File: src/rtl/complex_arith_pipe.sv
// complex_arith_pipe
//   Two-stage pipelined complex arithmetic unit. Operands are two's complement
//   N-bit real/imaginary components. For the multiply ops they are read as
//   signed Q1.(N-1) fractions.
//   Ops: 00 a+b, 01 a-b, 10 a*b, 11 a*conj(b). Latency is 2 cycles for every
//   op, and throughput is one operand set per cycle. A valid/ready handshake
//   is used on both sides. The whole pipe freezes while a finished result is
//   waiting and the consumer is not ready.
//
// Build option:
//   COMPLEX_ARITH_SAT_EN  defined   -> an overflowing component clamps to the
//                                      N-bit max/min.
//                         undefined -> an overflowing component wraps (keeps
//                                      its low N bits).
//   ovf is reported the same way in both builds.
//
// Ports:
//   clk             in   clock, rising edge
//   rst_n           in   synchronous active-low reset
//   in_valid        in   operand set offered
//   in_ready        out  operand set accepted this cycle (combinational)
//   op[1:0]         in   operation select
//   areal, aimaginary, breal, bimaginary  in  [N-1:0] operands
//   out_valid       out  result registers hold a valid result
//   out_ready       in   consumer takes the result this cycle
//   resultreal, resultimaginary  out [N-1:0] result components
//   ovf             out  either result component overflowed N bits
module complex_arith_pipe #(
  parameter int N = 8
) (
  input  logic         clk,
  input  logic         rst_n,
  input  logic         in_valid,
  output logic         in_ready,
  input  logic [1:0]   op,
  input  logic [N-1:0] areal,
  input  logic [N-1:0] aimaginary,
  input  logic [N-1:0] breal,
  input  logic [N-1:0] bimaginary,
  output logic         out_valid,
  input  logic         out_ready,
  output logic [N-1:0] resultreal,
  output logic [N-1:0] resultimaginary,
  output logic         ovf
);

  // A value fits in N bits only when its top three bits (N+1..N-1) agree.
  function automatic logic out_of_range_f(input logic signed [N+1:0] v);
    return !((v[N+1:N-1] == 3'b000) || (v[N+1:N-1] == 3'b111));
  endfunction

  function automatic logic [N-1:0] reduce_f(input logic signed [N+1:0] v);
    logic [N-1:0] r;
    r = v[N-1:0];
`ifdef COMPLEX_ARITH_SAT_EN
    if (out_of_range_f(v))
      r = v[N+1] ? {1'b1, {(N-1){1'b0}}} : {1'b0, {(N-1){1'b1}}};
`endif
    return r;
  endfunction

  logic                  vld_p1_q;
  logic [1:0]            op_p1_q;
  logic signed [N:0]     sum_re_p1_q, sum_im_p1_q;
  logic signed [2*N-1:0] prod_rr_p1_q, prod_ii_p1_q, prod_ri_p1_q, prod_ir_p1_q;

  logic                  vld_p2_q;
  logic [N-1:0]          res_re_p2_q, res_im_p2_q;
  logic                  ovf_p2_q;

  // The only stall source is a result that is waiting and has no taker.
  // Every stage advances together whenever that is not the case.
  assign in_ready = !(vld_p2_q && !out_ready);

  // ---- stage 0: operand widening, add/sub and partial products ----
  logic signed [N:0]     a_re_x, a_im_x, b_re_x, b_im_x;
  logic signed [N:0]     sum_re_p1_d, sum_im_p1_d;
  logic signed [2*N-1:0] ar_w, ai_w, br_w, bi_w;

  assign a_re_x = $signed({areal[N-1], areal});
  assign a_im_x = $signed({aimaginary[N-1], aimaginary});
  assign b_re_x = $signed({breal[N-1], breal});
  assign b_im_x = $signed({bimaginary[N-1], bimaginary});
  assign sum_re_p1_d = op[0] ? (a_re_x - b_re_x) : (a_re_x + b_re_x);
  assign sum_im_p1_d = op[0] ? (a_im_x - b_im_x) : (a_im_x + b_im_x);

  // Sign-extend to 2N first so each product is exact at 2N bits.
  assign ar_w = $signed({{N{areal[N-1]}}, areal});
  assign ai_w = $signed({{N{aimaginary[N-1]}}, aimaginary});
  assign br_w = $signed({{N{breal[N-1]}}, breal});
  assign bi_w = $signed({{N{bimaginary[N-1]}}, bimaginary});

  always_ff @(posedge clk) begin
    if (!rst_n)        vld_p1_q <= 1'b0;
    else if (in_ready) vld_p1_q <= in_valid;
  end

  always_ff @(posedge clk) begin
    if (in_ready && in_valid) begin
      op_p1_q      <= op;
      sum_re_p1_q  <= sum_re_p1_d;
      sum_im_p1_q  <= sum_im_p1_d;
      prod_rr_p1_q <= ar_w * br_w;
      prod_ii_p1_q <= ai_w * bi_w;
      prod_ri_p1_q <= ar_w * bi_w;
      prod_ir_p1_q <= ai_w * br_w;
    end
  end

  // ---- stage 1: combine products, scale, reduce to N bits ----
  logic signed [2*N:0] rr_x, ii_x, ri_x, ir_x;
  logic signed [2*N:0] mul_re_full, mul_im_full;
  logic signed [N+1:0] mul_re_sc, mul_im_sc;
  logic signed [N+1:0] full_re, full_im;
  logic [N-1:0]        res_re_p2_d, res_im_p2_d;
  logic                ovf_p2_d;

  assign rr_x = $signed({prod_rr_p1_q[2*N-1], prod_rr_p1_q});
  assign ii_x = $signed({prod_ii_p1_q[2*N-1], prod_ii_p1_q});
  assign ri_x = $signed({prod_ri_p1_q[2*N-1], prod_ri_p1_q});
  assign ir_x = $signed({prod_ir_p1_q[2*N-1], prod_ir_p1_q});

  always_comb begin
    mul_re_full = rr_x - ii_x;
    mul_im_full = ri_x + ir_x;
    if (op_p1_q[0]) begin
      mul_re_full = rr_x + ii_x;
      mul_im_full = ir_x - ri_x;
    end
  end

  // Dropping the low N-1 bits is the arithmetic shift right by N-1, so the
  // result truncates toward negative infinity. N+2 bits keep the range.
  assign mul_re_sc = mul_re_full[2*N:N-1];
  assign mul_im_sc = mul_im_full[2*N:N-1];

  always_comb begin
    full_re = $signed({sum_re_p1_q[N], sum_re_p1_q});
    full_im = $signed({sum_im_p1_q[N], sum_im_p1_q});
    if (op_p1_q[1]) begin
      full_re = mul_re_sc;
      full_im = mul_im_sc;
    end
    res_re_p2_d = reduce_f(full_re);
    res_im_p2_d = reduce_f(full_im);
    ovf_p2_d    = out_of_range_f(full_re) | out_of_range_f(full_im);
  end

  always_ff @(posedge clk) begin
    if (!rst_n) begin
      vld_p2_q    <= 1'b0;
      res_re_p2_q <= '0;
      res_im_p2_q <= '0;
      ovf_p2_q    <= 1'b0;
    end else if (in_ready) begin
      vld_p2_q <= vld_p1_q;
      if (vld_p1_q) begin
        res_re_p2_q <= res_re_p2_d;
        res_im_p2_q <= res_im_p2_d;
        ovf_p2_q    <= ovf_p2_d;
      end
    end
  end

  // ---- outputs ----
  assign out_valid       = vld_p2_q;
  assign resultreal      = res_re_p2_q;
  assign resultimaginary = res_im_p2_q;
  assign ovf             = ovf_p2_q;

endmodule

File: config.mk
export PLATFORM = ihp-sg13g2
export DESIGN_NAME = complex_arith_pipe
export DESIGN_NICKNAME = d
export VERILOG_FILES = /design/src/rtl/complex_arith_pipe.sv
export SDC_FILE = /design/constraint.sdc
export NUM_CORES = 1
export LEC_CHECK = 0
export BUFFER_PORTS_ARGS = -buffer_cell sg13g2_buf_4
export CAP_MARGIN = 40
export CELL_PAD_IN_SITES_DETAIL_PLACEMENT = 0
export CELL_PAD_IN_SITES_GLOBAL_PLACEMENT = 1
export CORE_MARGIN = 20
export CORE_UTILIZATION = 54
export DETAILED_ROUTE_END_ITERATION = 8
export GPL_ROUTABILITY_DRIVEN = 0
export GPL_TIMING_DRIVEN = 0
export PLACE_DENSITY = 0.95
export SLEW_MARGIN = 20
export SYNTH_ARGS = -nofsm -noshare
export SYNTH_HDL_FRONTEND = slang
export SYNTH_SLANG_ARGS = --single-unit
File: constraint.sdc
create_clock -name clk -period 7.4 [get_ports clk]
set_input_delay 1.85 -clock clk [delete_from_list [all_inputs] [get_ports clk]]
set_output_delay 1.85 -clock clk [all_outputs]
set_load 0.02 [all_outputs]
# Word level (Yosys, flattened, before mapping)
# Cells that the tools add are included.
# word_totals
ff_bits,103
in_bits,38
output_inout_bits,19
wordCells,45
# op_classes
addsub,8
multipliers,4
eq_ne,2
mux,6
bitwise_logic,2
reduce_logical,11
# op_table
cell,n
$mul A8 B8 Y16,4
$add A16 B16 Y17,2
$mux W17,2
$sub A16 B16 Y17,2
$mux W10,2
$add A8 B8 Y9,2
$mux W9,2
$sub A8 B8 Y9,2
$eq A3 B3 Y1 const B,2
$logic_not A3 Y1,2
$logic_not A1 Y1,4
$logic_and A1 B1 Y1,2
$logic_or A1 B1 Y1,2
$reduce_and A2 Y1,1
$not A1 Y1,1
$or A1 B1 Y1,1

# Longest topological paths before layout
# Gate-level depths: netlist (run 1).
# logic_depth
word_depth,7
depth_mapped,25
depth_no_buf,19

# Worst setup path after synthesis (run 1)
# OpenSTA, ideal clock, no wires.
# synth_path
path_kind,in2reg
start,input areal[2]
end,register prod_ri_p1_q[15]
setup_time_ns,0.122
arrival_ns,4.443
required_time_ns,7.278
path_slack_ns,2.835
path_stages,23
path_buffers,4
path_cell_list,buf_8 -> buf_4 -> nand4_1 -> buf_1 -> xor2_1 -> xnor2_1 -> xnor2_1 -> or2_1 -> a21o_1 -> a22oi_1 -> nand2_2 -> o21ai_1 -> and2_2 -> buf_8 -> nand2_2 -> o21ai_1 -> a21oi_2 -> o21ai_1 -> a21oi_2 -> or4_1 -> a221oi_1 -> a221oi_1 -> mux2_1
# synth_between
elab_chain_len,1
# synth_rtl
item,line_no,source
from (decl),36,"input logic [N-1:0] areal,"
$mul A8 B8 Y16,105,prod_ri_p1_q <= ar_w * bi_w;
to (signal assigned),105,
to (decl),65,"logic signed [2*N-1:0] prod_rr_p1_q, prod_ii_p1_q, prod_ri_p1_q, prod_ir_p1_q;"
# No other way between the ends.
# A chain may end at the register's enable or synchronous reset.

# Worst setup path after layout (run 1)
# layout_path
start,input areal[1]
end,register prod_ri_p1_q[15]
# Same word-level chain as after synthesis.

==> summary.txt, run 1 <==
Status
  – Result of the run: complete, but fails checks
  – Violated checks: max-fanout violations

Synthesis
  – Flip-flop and latch count after synthesis: 103
  – Simple-Gate Fraction of Synth Area: between 20 and 30%
  – Share of synthesized area occupied by flip-flops and latches: 14.82%
  – Yosys top cell area share: 17.22%
  – Share of synthesized area spent on multiplexers: 1.225%
  – Post-synthesis cell type with the largest combined area: xnor2_1
  – Fraction of the mapped netlist area in compound gates: a little over a fifth
  – Cell variety after synth: 40
  – Area share of xor/xnor cells in the synthesized design: 22.34%
  – Total of warnings raised by yosys: 1
  – Syn Std Cell Area: about 34,000 sq um
  – Cells after Synth: 3,010
  – Dominant combinational cell family by area after synthesis: simple AND/OR/NAND/NOR gates
  – Post-synthesis average cell area: 11.31 sq um
  – Leading cell types by total area after synthesis: xnor2_1 17%, dfrbpq_1 15%, nand2_1 11%
  – Flip-flop cell with the highest count after synthesis: dfrbpq_1

Critical path
  – Critical path startpoint category: input pin
  – Origin of the worst setup path: areal[1]
  – Worst Path Max Fanout: 8
  – Origin of the critical flop-to-flop path: op_p1_q[0]
  – Kind of critical path: input pin to flip-flop
  – Arrival time at the worst endpoint: 6.01 ns
  – Required time reported for the critical path endpoint: 7.58 ns
  – Critical path capture point type: flip-flop

Clock tree
  – CTS sink cnt: 103
  – Clk Tree Root Cell: buf_8
  – Maximum buffer depth of the clock tree: 2
  – CTS clk-pin slew, worst paths: 0.03 ns
  – Clock latency on the worst-skew pair: about 0.3 ns
  – CTS H-tree lvls: 4
  – Post_cts resized: 0
  – Post-CTS setup repair buffer count: 0
  – Cts bufs inserted: 17
  – Number of buffers inserted for hold repair after clock tree synthesis: 0
  – TritonCTS clock tree: built

Global route
  – Antenna violations before repair: 0
  – Overall Global Routing Usage: 14.42%
  – Wire length of the first global-routing pass: 141.6 mm
  – Sum of overflow across all layers after global routing: 0
  – Maximum number of pins on one net before global-route repair: 17
  – Vias in the first global route: 20,030

Placement
  – HPWL after detailed placement: 80.80 mm
  – Buffers added on ports: 24

Route
  – Drt first-iter violations: 1,900
  – Post-route ant nets: 0
  – Via count: 21,800
  – DR vias/cell: 6.556
  – Number of design rule violations left after detail routing: 0
  – Average wire per standard cell: 28.62 um
  – Post-Route WL: roughly 95 mm
  – Drt pass-1 iters: 5

Finish
  – Most common cell after layout, fill and taps aside: nand2_1
  – Commonest cells after routing, fill and taps aside: 495 x nand2_1, 404 x xnor2_1, 348 x o21ai_1
  – Total Nets Final: 3,356
  – Ant diodes: 0
  – Area growth syn-to-layout: 9.015%
  – Layout cell share with drive strength beyond 1: 5.474%

Min path
  – Path type of the worst min-delay path: flip-flop to flip-flop
  – Min-delay src: sum_re_p1_q[0]

STA
  – Worst slew margin relative to its limit: 79.06%
  – Setup-failing EPs final: 0
  – Timing-limited maximum frequency: 171.5 MHz
  – Slew Limit Fails: 0
  – Worst Tran Pin Value: 0.5250 ns
  – Setup TNS Final: 0 ns
  – Minimum period implied by the final worst setup slack: 5.832 ns
  – Setup repair after global routing missed its margin: no
  – Number of max-fanout violations in the final report: 1
  – Final Hold Fails: 0
  – Worst Clk Skew: 0.007398 ns
  – Post-route clock period utilization: 78.81%

Power and ir drop
  – Total power density per cell area: approximately 120 nW/um^2
  – Static Leak: 1697 nW
  – Power consumption: 4.308 mW
  – Highest ir drop seen on vdd: 0.005750 V

Die
  – Die Wd: about 290 um
  – TAP cells: 0
  – Standard cell core area: a little over 60,000 sq um
  – Starting utilization of the core area: 55.32%
  – Die Y-Extent: between 200 and 300 um
  – Die Area: 84,760 sq um
  – Floorplan row count: 65
  – Top-level port count: between 50 and 60

Job
  – Number of maximum-capacitance violations: 0
kinds of logic after synthesis:
logic type / after synthesis
other cells: 1
flops: 103
buf+inv: 379
simple gates: 1236
mux: 23
compound gates: 744
xor+xnor: 524
sequential cells by signal, indices dropped and copies added, names as in the netlist:
| register | flops |
|---|---|
| sum_im_p1_q | 9 |
| prod_ri_p1_q | 16 |
| vld_p1_q | 1 |
| prod_ii_p1_q | 16 |
| resultreal | 8 |
| op_p1_q | 2 |
| resultimaginary | 8 |
| out_valid | 1 |
| sum_re_p1_q | 9 |
| prod_ir_p1_q | 16 |
| ovf | 1 |
| prod_rr_p1_q | 16 |
path summary, 6_finish.rpt:
kind                           end  slack [ns]  cells past startpoint
setup / recovery  prod_ri_p1_q[15]        1.57                     25
hold / removal      sum_re_p1_q[0]        0.30                      2
setup reg to reg               ovf        4.00                     22
hold reg to reg     sum_re_p1_q[0]        0.30                      2
per-stage QoR:
| step | util, % | std cells | hold WS (ns) | worst slack [ns] | cell area, sq um |
|---|---|---|---|---|---|
| 3_3_place_gp | 57.09 | 3136 | 0.2733 | 2.134 | 35140 |
| 2_1_floorplan | - | 3112 | 0.2604 | 2.835 | 34800 |
| 3_5_place_dp | 59.01 | 3299 | 0.2866 | 1.318 | 36330 |
| 4_1_cts | 60.31 | 3325 | 0.2955 | 1.653 | 37130 |
| 5_1_grt | 60.31 | 3325 | 0.3124 | 1.336 | 37130 |
| 6_report | 60.31 | 3325 | 0.2991 | 1.568 | 37130 |
routing by layer:
metal	vias up	wire, um	track usage [%]
Metal1	10530	-	-
Metal2	9808	41970	34.57
Metal3	1374	39910	21.85
Metal4	85	12030	2.343
Metal5	-	1268	0.4328
synthesized netlist by cell type, types with 3 or more instances:
| library cell | count |
|---|---|
| a21oi_1 | 208 |
| inv_1 | 80 |
| nor2_1 | 291 |
| nand3b_1 | 12 |
| nand3_1 | 59 |
| o21ai_1 | 348 |
| dfrbpq_1 | 103 |
| buf_8 | 29 |
| mux2_1 | 23 |
| xor2_1 | 120 |
| a221oi_1 | 43 |
| inv_2 | 3 |
| xnor2_1 | 404 |
| buf_16 | 4 |
| a21oi_2 | 4 |
| nor4_1 | 12 |
| nand2_2 | 12 |
| buf_4 | 30 |
| nand2_1 | 495 |
| nand2b_1 | 72 |
| nand4_1 | 31 |
| buf_2 | 51 |
| or3_1 | 7 |
| buf_1 | 182 |
| nor2b_1 | 49 |
| a22oi_1 | 78 |
| or4_1 | 5 |
| and3_1 | 8 |
| a21o_1 | 62 |
| nor3_1 | 55 |
| and2_1 | 71 |
| or2_1 | 48 |
final cells by class:
class	instances	area (sq um)
fillers	3581	24440
tie cells	103	747.5
flip-flops and latches	103	5046
inverters	83	457.2
clock inverters	9	48.99
clock buffers	17	749.3
repair buffers	187	1531
multi-input cells	2527	25460
plain buffers	296	3084
worst max-delay path: stages:
cell and delay (ns):
buf_8 0.06, buf_1 0.19, buf_4 0.18, buf_1 0.22, buf_8 0.14, buf_1 0.21, buf_4 0.18, buf_1 0.27
nand4_1 0.17, o21ai_1 0.12, nor2_1 0.07, o21ai_1 0.20, xnor2_1 0.14, xnor2_1 0.15, nand2_1 0.08, nor2b_1 0.16
xor2_1 0.16, o21ai_1 0.16, a21oi_2 0.10, o21ai_1 0.27, a21oi_2 0.17, or4_1 0.18, a221oi_1 0.24, a221oi_1 0.17
mux2_1 0.15
report_power, final:
group,switching [mW],internal [mW]
Combinational,1.65,1.09
Sequential,0.0608,1.01
Clock,0.171,0.327
Total,1.88,2.43
No activity file was read; power rests on OpenSTA's default activity.
==> inputs of run 2 (changes only) <==
- ABC_AREA: unset -> 1
- CORE_UTILIZATION: 54 -> 45
- PLACE_DENSITY: 0.95 -> 0.86
- clock period: 7.4 -> 5.1 ns (I/O delays scaled with it)
==> summary.txt, run 2 <==
Finish
  – Finished Cell Area: 33,140 sq um (-11%)
  – Most common cell after layout, fill and taps aside: nand2_1
  – Sequential cell area: 5046 sq um (unchanged)
  – Ant diodes: 0 (unchanged)
  – Multi-input combinational cell area: 21,550 sq um (-15%)
  – Commonest cells after routing, fill and taps aside: 481 x nand2_1, 397 x xnor2_1, 280 x inv_1
  – Area growth syn-to-layout: 8.506%
  – Fillcell total: 4,204 (+17%)
  – Layout cell share with drive strength beyond 1: 8.599% (+3.1 points)
  – Total Nets Final: 2,950 (-12%)

STA
  – Worst Clk Skew: 0.006381 ns (-0.001017 ns)
  – Setup repair after global routing missed its margin: no
  – Post-route clock period utilization: 85.48%
  – Minimum period implied by the final worst setup slack: 4.360 ns
  – Number of max-fanout violations in the final report: 1 (unchanged)
  – Final Hold Fails: 0 (unchanged)
  – Setup TNS Final: 0 ns (unchanged)
  – Worst slew margin relative to its limit: 84.42% (+5.4 points)
  – Slew Limit Fails: 0 (unchanged)
  – Timing-limited maximum frequency: 229.4 MHz
  – Setup-failing EPs final: 0 (unchanged)
  – Worst Tran Pin Value: 0.3907 ns (-0.1344 ns)

Die
  – Die Wd: 300.5 um (+3.2%)
  – Floorplan row count: 68 (+4.6%)
  – TAP cells: 0 (unchanged)
  – Die Area: 90,320 sq um (+6.6%)
  – Starting utilization of the core area: 45.68% (-9.6 points)
  – Top-level port count: 57 (unchanged)
  – Standard cell core area: 66,870 sq um (+8.6%)
  – Die Y-Extent: 300.5 um (+3.2%)

Placement
  – Placed Area: 32,350 sq um (-11%)
  – HPWL after detailed placement: 60.73 mm (-25%)
  – Buffers added on ports: 31 (+29%)

Synthesis
  – Cells after Synth: 2,676 (-11%)
  – Syn Std Cell Area: 30,550 sq um (-10%)
  – Cell variety after synth: 36 (-10%)
  – Post-synthesis average cell area: 11.41 sq um (+0.89%)
  – Post-synthesis cell type with the largest combined area: xnor2_1
  – Share of synthesized area occupied by flip-flops and latches: 16.52% (+1.7 points)
  – Yosys top cell area share: 18.87% (+1.6 points)
  – Total of warnings raised by yosys: 1 (unchanged)
  – Most repeated cell in the gate-level netlist after synthesis: nand2_1
  – Top cell types by occurrence after synthesis: 481 x nand2_1, 397 x xnor2_1, 271 x inv_1, 260 x nor2_1, 212 x a21oi_1
  – Flip-flop cell with the highest count after synthesis: dfrbpq_1
  – Flip-flop and latch count after synthesis: 103 (unchanged)
  – Leading cell types by total area after synthesis: xnor2_1 19%, dfrbpq_1 17%, nand2_1 11%

Critical path
  – CP peak stage delay: 0.28 ns (about the same)
  – Buffer and inverter count on the worst path: 5 (-3)
  – Kind of critical path: input pin to flip-flop
  – Top delay family on crit path: XOR/XNOR gates
  – Worst Path Max Fanout: 8 (unchanged)
  – Max stage delay cell, worst path: buf_1
  – Critical path capture point type: flip-flop
  – Arrival time at the worst endpoint: 4.53 ns (-1.48 ns)
  – Required time reported for the critical path endpoint: 5.27 ns (-2.31 ns)
  – Critical path startpoint category: input pin

Global route
  – Vias in the first global route: 15,680 (-22%)
  – Wire length of the first global-routing pass: 106.4 mm (-25%)
  – Most used routing layer in global routing: Metal2
  – Maximum number of pins on one net before global-route repair: 17 (unchanged)
  – Grt Metal3 use: 16.40% (-5.5 points)
  – Global Route Metal4 Usage: 0.4047% (-1.9 points)
  – Antenna violations before repair: 0 (unchanged)
  – Overall Global Routing Usage: 10.26% (-4.2 points)
  – Metal2 Resource Use GR: 25.15% (-9.4 points)
  – Sum of overflow across all layers after global routing: 0 (unchanged)

Power and ir drop
  – Internal power consumption: 3.442 mW (+42%)
  – Relative contribution of sequential cells to total power: 26.5% (+1.7 points)
  – Share of total power in the clock network: 12.3% (+0.7 points)
  – Fraction of power spent switching nets: 41.47% (-2.1 points)
  – Reported net switching power: 2.440 mW (+30%)
  – Static Leak: 2260 nW (+33%)
  – Total power density per cell area: 177.5 nW/um^2 (+53%)
  – Highest ir drop seen on vdd: 0.01039 V (+81%)
  – Part of the power in combinational logic: 61.3% (-2.3 points)

Route
  – Average wire per standard cell: 24.22 um (-15%)
  – Post-Route WL: 70.70 mm (-26%)
  – Post-route ant nets: 0 (unchanged)
  – Drt first-iter violations: 816 (-57%)
  – Drt pass-1 iters: 5 (unchanged)
  – DR vias/cell: 5.658 (-14%)
  – Via count: 16,520 (-24%)
  – Number of design rule violations left after detail routing: 0 (unchanged)

Clock tree
  – CTS sink cnt: 103 (unchanged)
  – Clk Tree Root Cell: buf_8
  – Maximum buffer depth of the clock tree: 2 (unchanged)
  – TritonCTS clock tree: built
  – CTS H-tree lvls: 4 (unchanged)
  – Post_cts resized: 0 (unchanged)
  – Post-CTS setup repair buffer count: 0 (unchanged)
  – CTS clk-pin slew, worst paths: 0.03 ns (about the same)
  – Number of buffers inserted for hold repair after clock tree synthesis: 0 (unchanged)
  – Clock latency on the worst-skew pair: 0.30 ns (about the same)
  – Cts bufs inserted: 17 (unchanged)

Status
  – Result of the run: complete, but fails checks
  – Violated checks: max-fanout violations

Min path
  – Path type of the worst min-delay path: flip-flop to flip-flop

Job
  – Number of maximum-capacitance violations: 0 (unchanged)
run 2: cell types whose count changed after synthesis, sizes merged, moves of 29 or more:
cell / delta
and2: -31
nor3: -31
inv: +209
nand4: -29
buf: -164
nand2: +53
a221oi: -42
a22oi: -60
o21ai: -214
nand3: +57
or2: -30
run 2: logic make-up after synthesis:
logic type / share of synthesized area (%)
simple gates: 31.96
flops: 16.52
other cells: 0.02376
buf+inv: 12.90
mux: 0.05940
compound gates: 12.97
xor+xnor: 25.57
run 2: tightest hold or removal path: stages (launching register included):
cell,delay [ns]
dfrbpq_1,0.18
nand2_1,0.04
nand2_1,0.05
run 2: worst paths after layout:
| path | start | cells past startpoint | slack (ns) | end |
|---|---|---|---|---|
| worst max-delay path | aimaginary[3] | 25 | 0.74 | prod_ii_p1_q[13] |
| worst min-delay path | prod_ii_p1_q[14] | 2 | 0.30 | prod_ii_p1_q[14] |
| worst max register to register | prod_ii_p1_q[0] | 21 | 2.35 | ovf |
| worst min register to register | prod_ii_p1_q[14] | 2 | 0.30 | prod_ii_p1_q[14] |
run 2: power groups by stage:
stage | registers, mW | logic, mW | clock network, mW
floorplan | 1.55 | 2.80 | 0
global placement | 1.56 | 3.51 | 0
detailed placement | 1.57 | 3.60 | 0
CTS | 1.56 | 3.61 | 0.734
global route | 1.58 | 4.02 | 0.764
finish | 1.56 | 3.60 | 0.722
run 2: area by class of cell:
cell class,instances,area share [%]
tie,103,2.255
timing repair buffer,115,3.197
clock inverter,9,0.1478
buffer,132,6.843
sequential,103,15.22
multi-input combinational,2148,65.02
clock buffer,17,2.261
inverter,292,5.047
run 2: metrics by stage:
step	util [%]	power [mW]	hold WS [ns]	std cells	setup slack [ns]
6_report	49.56	5.884	0.3046	2919	0.7404
5_1_grt	49.56	6.364	0.3173	2919	0.3456
4_1_cts	49.56	5.908	0.3059	2919	0.6941
3_5_place_dp	48.37	5.170	0.2933	2893	0.4013
3_3_place_gp	47.46	5.073	0.2888	2809	1.083
2_1_floorplan	-	4.348	0.2677	2778	1.637
run 2: layer usage:
metal | vias up | wire, um
Metal5 | - | 38
Metal4 | 2 | 3992
Metal3 | 500 | 31050
Metal2 | 7235 | 35620
Metal1 | 8778 | -
